[src/rtl/uio_arb_pkg.sv]
// Shared types and constants for the uio pad-bus arbiter.
// Bus direction encoding, pad width and the arbiter state type.
package uio_arb_pkg;

    localparam int   UIO_W      = 8;
    localparam logic DIR_DRIVE  = 1'b1;
    localparam logic DIR_SAMPLE = 1'b0;

    typedef enum logic [1:0] {
        IDLE,
        TURN,
        GRANT
    } arb_state_e;

    function automatic int idx_width(input int n);
        return (n > 1) ? $clog2(n) : 1;
    endfunction

endpackage

[src/rtl/uio_bus_arbiter_rr_pick.sv]
// Combinational round-robin picker.
// Returns the first set request at or after ptr_i, wrapping around.
module rr_pick
    import uio_arb_pkg::*;
#(
    parameter int N_REQ = 3,
    parameter int IW    = 2
) (
    input  logic [N_REQ-1:0] req_i,
    input  logic [IW-1:0]    ptr_i,
    output logic             valid_o,
    output logic [IW-1:0]    idx_o
);

    int cand;

    // Scan from farthest to nearest so the nearest candidate is the last write.
    always_comb begin
        valid_o = 1'b0;
        idx_o   = '0;
        cand    = 0;
        for (int i = N_REQ - 1; i >= 0; i--) begin
            cand = (int'(ptr_i) + i) % N_REQ;
            if (req_i[cand]) begin
                valid_o = 1'b1;
                idx_o   = IW'(cand);
            end
        end
    end

endmodule

[src/rtl/uio_bus_arbiter.sv]
// Round-robin arbiter sharing the bidirectional uio pad bus among N_REQ requesters,
// with bounded bursts and released-pad turnaround cycles on direction change.
module uio_bus_arbiter
    import uio_arb_pkg::*;
#(
    parameter int N_REQ      = 3,
    parameter int MAX_BURST  = 8,
    parameter int TURNAROUND = 1
) (
    input  logic                     clk,
    input  logic                     rst_n,
    input  logic                     ena,
    input  logic [N_REQ-1:0]         req_i,
    input  logic [N_REQ-1:0]         dir_i,
    input  logic [UIO_W*N_REQ-1:0]   wdata_i,
    output logic [N_REQ-1:0]         gnt_o,
    output logic                     busy_o,
    output logic [UIO_W-1:0]         rdata_o,
    output logic                     rvalid_o,
    input  logic [UIO_W-1:0]         uio_in,
    output logic [UIO_W-1:0]         uio_out,
    output logic [UIO_W-1:0]         uio_oe
);

    localparam int IW = idx_width(N_REQ);
    localparam int BW = (MAX_BURST > 1) ? $clog2(MAX_BURST) : 1;
    localparam int TW = $clog2(TURNAROUND + 1);

    localparam logic [BW-1:0] BURST_LAST = BW'(MAX_BURST - 1);
    localparam logic [TW-1:0] TURN_LAST  = TW'(TURNAROUND - 1);
    localparam logic [IW-1:0] IDX_LAST   = IW'(N_REQ - 1);

    arb_state_e       state_q, state_d;
    logic [IW-1:0]    idx_q, idx_d;
    logic             dir_q, dir_d;
    logic             last_dir_q, last_dir_d;
    logic [IW-1:0]    ptr_q, ptr_d;
    logic [BW-1:0]    burst_cnt_q, burst_cnt_d;
    logic [TW-1:0]    turn_cnt_q, turn_cnt_d;
    logic [N_REQ-1:0] gnt_q, gnt_d;
    logic [UIO_W-1:0] rdata_q, rdata_d;
    logic             rvalid_q, rvalid_d;

    logic             pick_valid;
    logic [IW-1:0]    pick_idx;
    logic [IW-1:0]    next_ptr;

    rr_pick #(
        .N_REQ (N_REQ),
        .IW    (IW)
    ) u_rr_pick (
        .req_i   (req_i),
        .ptr_i   (ptr_q),
        .valid_o (pick_valid),
        .idx_o   (pick_idx)
    );

    always_comb begin
        state_d     = state_q;
        idx_d       = idx_q;
        dir_d       = dir_q;
        last_dir_d  = last_dir_q;
        ptr_d       = ptr_q;
        burst_cnt_d = burst_cnt_q;
        turn_cnt_d  = turn_cnt_q;
        rdata_d     = rdata_q;
        rvalid_d    = 1'b0;
        gnt_d       = '0;
        next_ptr    = (idx_q == IDX_LAST) ? '0 : idx_q + 1'b1;

        case (state_q)
            IDLE: begin
                if (ena && pick_valid) begin
                    idx_d       = pick_idx;
                    dir_d       = dir_i[pick_idx];
                    burst_cnt_d = '0;
                    turn_cnt_d  = '0;
                    state_d     = (dir_i[pick_idx] != last_dir_q) ? TURN : GRANT;
                end
            end
            TURN: begin
                // An aborted turnaround still moves the pointer so the
                // interrupted requester does not keep first priority.
                if (!ena) begin
                    state_d    = IDLE;
                    ptr_d      = next_ptr;
                    turn_cnt_d = '0;
                end else if (turn_cnt_q == TURN_LAST) begin
                    state_d    = GRANT;
                    turn_cnt_d = '0;
                    last_dir_d = dir_q;
                end else begin
                    turn_cnt_d = turn_cnt_q + 1'b1;
                end
            end
            GRANT: begin
                if (ena && dir_q == DIR_SAMPLE) begin
                    rdata_d  = uio_in;
                    rvalid_d = 1'b1;
                end
                if (!ena || !req_i[idx_q] || burst_cnt_q == BURST_LAST) begin
                    state_d     = IDLE;
                    burst_cnt_d = '0;
                    ptr_d       = next_ptr;
                end else begin
                    burst_cnt_d = burst_cnt_q + 1'b1;
                end
            end
            default: state_d = IDLE;
        endcase

        if (state_d == GRANT) begin
            gnt_d[idx_d] = 1'b1;
        end
    end

    always_ff @(posedge clk or negedge rst_n) begin
        if (!rst_n) begin
            state_q     <= IDLE;
            idx_q       <= '0;
            dir_q       <= DIR_SAMPLE;
            last_dir_q  <= DIR_SAMPLE;
            ptr_q       <= '0;
            burst_cnt_q <= '0;
            turn_cnt_q  <= '0;
            gnt_q       <= '0;
            rdata_q     <= '0;
            rvalid_q    <= 1'b0;
        end else begin
            state_q     <= state_d;
            idx_q       <= idx_d;
            dir_q       <= dir_d;
            last_dir_q  <= last_dir_d;
            ptr_q       <= ptr_d;
            burst_cnt_q <= burst_cnt_d;
            turn_cnt_q  <= turn_cnt_d;
            gnt_q       <= gnt_d;
            rdata_q     <= rdata_d;
            rvalid_q    <= rvalid_d;
        end
    end

    // Pads are only ever driven during a drive grant; everything else releases them.
    always_comb begin
        uio_out = '0;
        uio_oe  = '0;
        if (state_q == GRANT && dir_q == DIR_DRIVE) begin
            uio_oe  = '1;
            uio_out = wdata_i[idx_q*UIO_W +: UIO_W];
        end
    end

    assign gnt_o    = gnt_q;
    assign busy_o   = (state_q != IDLE);
    assign rdata_o  = rdata_q;
    assign rvalid_o = rvalid_q;

endmodule

[config.mk]
export PLATFORM = ihp-sg13g2
export DESIGN_NAME = uio_bus_arbiter
export DESIGN_NICKNAME = d
export VERILOG_FILES = /design/src/rtl/uio_arb_pkg.sv /design/src/rtl/uio_bus_arbiter_rr_pick.sv /design/src/rtl/uio_bus_arbiter.sv
export SDC_FILE = /design/constraint.sdc
export NUM_CORES = 1
export LEC_CHECK = 0
export ABC_AREA = 0
export BUFFER_PORTS_ARGS = -buffer_cell sg13g2_buf_2
export CAP_MARGIN = 20
export CORE_MARGIN = 25
export CORE_UTILIZATION = 47
export DETAILED_ROUTE_END_ITERATION = 7
export GPL_ROUTABILITY_DRIVEN = 0
export HOLD_SLACK_MARGIN = 0.1
export PLACE_DENSITY = 0.84
export RECOVER_POWER = 25
export SLEW_MARGIN = 20
export SYNTH_ARGS = -nofsm -noshare
export SYNTH_HDL_FRONTEND = slang
export SYNTH_HIERARCHICAL = 1
export SYNTH_SLANG_ARGS = --single-unit
[constraint.sdc]
create_clock -name clk -period 2 [get_ports clk]
set_clock_uncertainty 0.15 [all_clocks]
set_input_delay 0.4 -clock clk [delete_from_list [all_inputs] [get_ports clk]]
set_output_delay 0.4 -clock clk [all_outputs]
set_load 0.02 [all_outputs]
# Word level (Yosys, flattened, before mapping)
# Index checks and enable logic that the tools add are counted.
# Widths: inputs -> output; s select.
[classes] n_addsub=5 div=3 n_lt_le_gt_ge=7 eq_ne=9 n_shift=1 n_mux=45 n_bitwise=2 reduce_logical=19
[op_table] cell="$lt 32x4->1 const B" count=3
[op_table] cell="$mod 32x3->32 const B" count=2
[op_table] cell="$mod 3x3->32 const B" count=1
[op_table] cell="$mux 2" count=13
[op_table] cell="$shiftx 24x6->8" count=1
[op_table] cell="$mux 1" count=17
[op_table] cell="$mux 8" count=2
[op_table] cell="$bmux 1 s2" count=5
[op_table] cell="$lt 2x3->1 const B" count=3
[op_table] cell="$mux 3" count=3
[op_table] cell="$reduce_and 2->1" count=4
[op_table] cell="$reduce_bool 2->1" count=4
[op_table] cell="$eq 2x2->1 const B" count=3
[op_table] cell="$ne 2x2->1 const B" count=3
[op_table] cell="$pmux 2 s3" count=1
[op_table] cell="$pmux 3 s2" count=1
[op_table] cell="$reduce_and 3->1" count=2
[op_table] cell="$logic_and 1x1->1" count=4
[op_table] cell="$pmux 2 s2" count=1
[op_table] cell="$add 2x1->3 const B" count=1
[op_table] cell="$add 2x2->3 const B" count=1
[op_table] cell="$add 3x1->3 const B" count=1
[op_table] cell="$eq 3x3->1 const B" count=1
[op_table] cell="$add 2x1->2 const B" count=1
[op_table] cell="10 further kinds" count=13
[totals] register_bits=24 in_bits=41 out_inout_bits=29 elab_cells=101

# Depth between registers and ports, before layout
[depth] ltp_word=16 depth_mapped=8 ltp_nobuf=8

# Cells and area by module
# The synthesis kept the hierarchy.
[by_module_without_submodules] module="uio_bus_arbiter" instances=1 cells_each=121 area_each_um2=2227.8 seq_area_each_um2=1126.7
[by_module_without_submodules] module="rr_pick" instances=1 cells_each=10 area_each_um2=99.8 seq_area_each_um2=0.0

# Worst setup path after synthesis
# No wires, ideal clock.
[synth_path] path_type="input to register" startpoint="in req_i[0]" endpoint="reg gnt_q[1] (netlist: gnt_o[1])" setup_ps=128 arrival_time_ps=1288 t_required_ps=1722 setup_slack_ps=434 cell_stages=7 path_buffers=0 cell_sequence="a21o_1 a21oi_2 mux2_1 mux2_1 xnor2_1 a221oi_1 nor2_1"
[synth_between] elab_chain_len=14 elab_cells_between_ends=37 cone_classes="order compare (2); eq/ne (2); mux (28); reduce/logical (5)"
[synth_lines] item="from (decl)" line_no="uio_bus_arbiter.sv:13" rtl="input logic [N_REQ-1:0] req_i,"
[synth_lines] item="$bmux 1 s2" line_no="uio_bus_arbiter_rr_pick.sv:24" rtl="if (req_i[cand]) begin"
[synth_lines] item="$mux 1 (not written as such) (2 in series)" line_no="uio_bus_arbiter_rr_pick.sv:24"
[synth_lines] item="$mux 2 (2 in series)" line_no="uio_bus_arbiter_rr_pick.sv:24"
[synth_lines] item="$mux 2 *" line_no="uio_bus_arbiter_rr_pick.sv:24"
[synth_lines] item="named net pick_idx[1]" line_no="uio_bus_arbiter.sv:45" rtl="logic [IW-1:0] pick_idx;"
[synth_lines] item="$bmux 1 s2" line_no="uio_bus_arbiter.sv:78" rtl="state_d = (dir_i[pick_idx] != last_dir_q) ? TURN : GRANT;"
[synth_lines] item="$mux 1 (not written as such)" line_no="uio_bus_arbiter.sv:78"
[synth_lines] item="$ne 1x1->1" line_no="uio_bus_arbiter.sv:78"
[synth_lines] item="$mux 2" line_no="uio_bus_arbiter.sv:78"
[synth_lines] item="$mux 2" line_no="uio_bus_arbiter.sv:73" rtl="if (ena && pick_valid) begin"
[synth_lines] item="$pmux 2 s3" line_no="uio_bus_arbiter.sv:71" rtl="case (state_q)"
[synth_lines] item="$eq 2x2->1" line_no="uio_bus_arbiter.sv:112" rtl="if (state_d == GRANT) begin"
[synth_lines] item="$mux 3 *" line_no="uio_bus_arbiter.sv:112"
[synth_lines] item="named net gnt_d[1]" line_no="uio_bus_arbiter.sv:40" rtl="logic [N_REQ-1:0] gnt_q, gnt_d;"
[synth_lines] item="to (signal assigned)" line_no="uio_bus_arbiter.sv:137" rtl="gnt_q <= gnt_d;"
[synth_lines] item="to (decl)" line_no="uio_bus_arbiter.sv:40"
# Mark *: on every way through the listed nets, which the timed path passes. The rest lies on a longest branch. The select of a mux whose other input is x is not followed.
# A chain may end at the register's enable or synchronous reset.

# Final worst setup path
[layout_path] startpoint="reg idx_q[0]" endpoint="out uio_out[0]"
[layout_between] elab_chain_len=2
[layout_lines] item="from (decl)" line_no="uio_bus_arbiter.sv:34" rtl="logic [IW-1:0] idx_q, idx_d;"
[layout_lines] item="from (signal assigned)" line_no="uio_bus_arbiter.sv:131" rtl="idx_q <= idx_d;"
[layout_lines] item="$shiftx 24x6->8" line_no="uio_bus_arbiter.sv:149" rtl="uio_out = wdata_i[idx_q*UIO_W +: UIO_W];"
[layout_lines] item="$mux 8" line_no="uio_bus_arbiter.sv:147" rtl="if (state_q == GRANT && dir_q == DIR_DRIVE) begin"
[layout_lines] item="to (decl)" line_no="uio_bus_arbiter.sv:21" rtl="output logic [UIO_W-1:0] uio_out,"
# Every way passes these cells.

==> out/metrics.cfg <==
[clocking]
insertion_delay_ps = 190
cts_tree = done
htreeDepth = 2
holdBufCountCts = 0
clockRootBuffer = buf_4
clk_pin_slew_ps = 40
clk_path_buf_depth = 2
cts-buffers-inserted = 5
cts_setup_buffers = 0
ctsResizeCount = 0
clock_sinks = 23

[critical_path]
critPathLaunch = idx_q[0]$_DFF_PN0_
path_buf_inv = 2
crit_fanout = 8
arrival_ps = 1210
slowest_stage = nor2_1
r2r_cells = 8
crit_required_ps = 1450
cpMostUsedCell = nor2_1
rrSetupSlack_ps = 410
endpoint = uio_out[0]
start_kind = flip-flop
cpLargestDelayFamily = simple AND/OR/NAND/NOR gates
crit_cells = 5
timing.rr.end = gnt_o[1]$_DFF_PN0_
slowest_delay_ps = 250
critPathKind = reg2out
crit_path_cell_trace = buf_1 -> nor2_1 -> a22oi_1 -> nor2_1 -> buf_2
crit_path_end_kind = output port
r2r_start = ptr_q[1]$_DFFE_PN0P_

[floorplan]
fp.dieH_um = 120.4
dieArea_um2 = 14490
io_pins = 70
rows = 18
coreArea_um2 = 4736
taps = 0
initial_core_util = 0.4916
die_w_um = 120.4

[timing]
finalCritPeriodShare = 0.8782
final-setup-viol-count = 0
hold_violations = 0
slew_headroom = 0.8824
finalMaxSlewViolations = 0
worstMarginPinSlew_ps = 294.9
min_period_ps = 1756
setup_tns_ps = 0
drv_fanout = 0
max_freq_ghz = 0.5694
rsz0062_at_grt = false

[placement]
numPortBuffers = 69
dp_hpwl_mm = 5.103
placed_cell_area_um2 = 2939

[final_layout]
final_common_cell = buf_2
finalInstanceArea_um2 = 3016
drive_gt1_frac = 0.3775
final_cell_mix = 68 x buf_2, 23 x mux2_1, 23 x dfrbpq_1, 15 x nor2_1, 13 x inv_1
area_growth_pct = 29.54
post-route-util = 0.6368
diodes = 0
nets = 246

[synthesis]
yosysWarningCount = 4
synth.distinct_cells = 23
synthCells = 131
syn_area_per_cell_um2 = 17.77
seq_area_frac_synth = 0.4841
netlist_area_um2 = 2328
syn-num-nets = 172
ys_ff_latch = 23

[routing]
post-route-drc-count = 0
routed_via_density = 5.838
drtIter0Drc = 61
drt-metal2-wl_mm = 3.950
firstDrtPassIters = 4
drt_wl_total_mm = 5.953
route.metal3.wl_mm = 1.903
wire_per_inst_um = 29.18
detail-route-antenna-nets = 0
vias = 1191
dr_wl_metal4_um = 99

[global_routing]
grt_max_degree = 9
grt_overflow = 0
grt_use_total = 0.05769
grt_pass1_vias = 1222
grt_pass1_wl_mm = 8.762
antenna_found_initial = 0

[flow_run]
maxCapViolCount = 0

[hold_path]
hold_class = reg2reg

[power_and_ir_drop]
power_leakage_nw = 125.8
peakVddDrop_v = 0.005149
power_per_cell_area_nw_per_um2 = 624.3
power.total_mw = 1.883

[status]
status = complete, no violations

==> how the worst min path moves through the flow <==
stage	start	slack (ps)	end	depth (start not counted)
3_3_place_gp	rdata_o[5]$_DFFE_PN0P_	160	rdata_o[5]$_DFFE_PN0P_	1
4_1_cts	rdata_o[1]$_DFFE_PN0P_	170	rdata_o[1]$_DFFE_PN0P_	1
6_report	rdata_o[7]$_DFFE_PN0P_	170	rdata_o[7]$_DFFE_PN0P_	1
2_1_floorplan	burst_cnt_q[2]$_DFFE_PN0P_	150	burst_cnt_q[2]$_DFFE_PN0P_	1
3_5_place_dp	rdata_o[7]$_DFFE_PN0P_	160	rdata_o[7]$_DFFE_PN0P_	1
5_1_grt	rdata_o[7]$_DFFE_PN0P_	180	rdata_o[7]$_DFFE_PN0P_	1
==> flip-flops by register name, indices dropped and copies added (netlist names) <==
register and cells:
idx_q 2, ptr_q 2, dir_q 1, state_q 2
burst_cnt_q 3, gnt_o 3, rvalid_o 1, rdata_o 8
last_dir_q 1
==> worst reg2reg max path, delay by kind of cell, from the launching register on <==
kind	cells	stage delay [ps]
AND/OR/NAND/NOR	2	180
AO/OA/AOI/OAI	3	500
XOR/XNOR	1	110
multiplexers	2	320
flip-flops	1	210
==> per-layer routing <==
layer	share of wire	track usage	up-vias
Metal2	0.66	0.1713	550
Metal3	0.32	0.07190	28
Metal1	-	-	613
Metal4	0.017	0	0
Metal5	0	0	-
==> metrics by stage <==
stage / hold slack, ps / worst slack (ps) / cells
floorplan: 152.1 / 433.8 / 131
global placement: 158.2 / 305.0 / 198
detailed placement: 160.0 / 218.9 / 198
CTS: 174.0 / 260.3 / 204
global route: 182.2 / 176.2 / 204
finish: 170.1 / 243.7 / 204
==> area by class of cell <==
| class | instances | area (um^2) |
|---|---|---|
| multi-input combinational | 86 | 1063 |
| sequential | 23 | 1127 |
| clock buffer | 5 | 72.58 |
| timing repair buffer | 77 | 682.2 |
| clock inverter | 1 | 5.443 |
| inverter | 12 | 65.32 |
| fill | 249 | 1720 |
==> kinds of logic (layout without fill, tap and decap cells) <==
family,after synthesis,after routing,synth area share
flip-flops,23,23,0.4841
buffers and inverters,22,95,0.05924
AND/OR/NAND/NOR,37,37,0.1411
XOR/XNOR,2,2,0.01247
AO/OA/AOI/OAI,22,22,0.1067
multiplexers,25,25,0.1964
==> where the power goes <==
part / internal, mW / switching (mW)
sequential: 0.871 / 0.0959
combinational: 0.363 / 0.363
clock: 0.0936 / 0.0955
==> Yosys cell counts <==
| cell | n | area [um^2] |
|---|---|---|
| dfrbpq_1 | 23 | 1127 |
| mux2_1 | 23 | 417.3 |
| nor2_1 | 15 | 108.9 |
| inv_1 | 12 | 65.32 |
| buf_1 | 10 | 72.58 |
| a22oi_1 | 8 | 86.79 |
| a21o_1 | 5 | 63.50 |
| nand2_1 | 4 | 29.03 |
| nand2b_1 | 4 | 36.29 |
| nor3_1 | 4 | 36.29 |
| o21ai_1 | 4 | 36.29 |
| nand3b_1 | 3 | 38.10 |
| nor2b_1 | 3 | 27.22 |
| a21oi_1 | 2 | 18.14 |
| a221oi_1 | 2 | 29.03 |
| mux2_2 | 2 | 39.92 |
| a21oi_2 | 1 | 14.52 |
| and2_1 | 1 | 9.072 |
| nor4_2 | 1 | 21.77 |
| or2_1 | 1 | 9.072 |
| or3_1 | 1 | 12.70 |
| xnor2_1 | 1 | 14.52 |
| xor2_1 | 1 | 14.52 |
No activity file was read; power rests on OpenSTA's default activity.
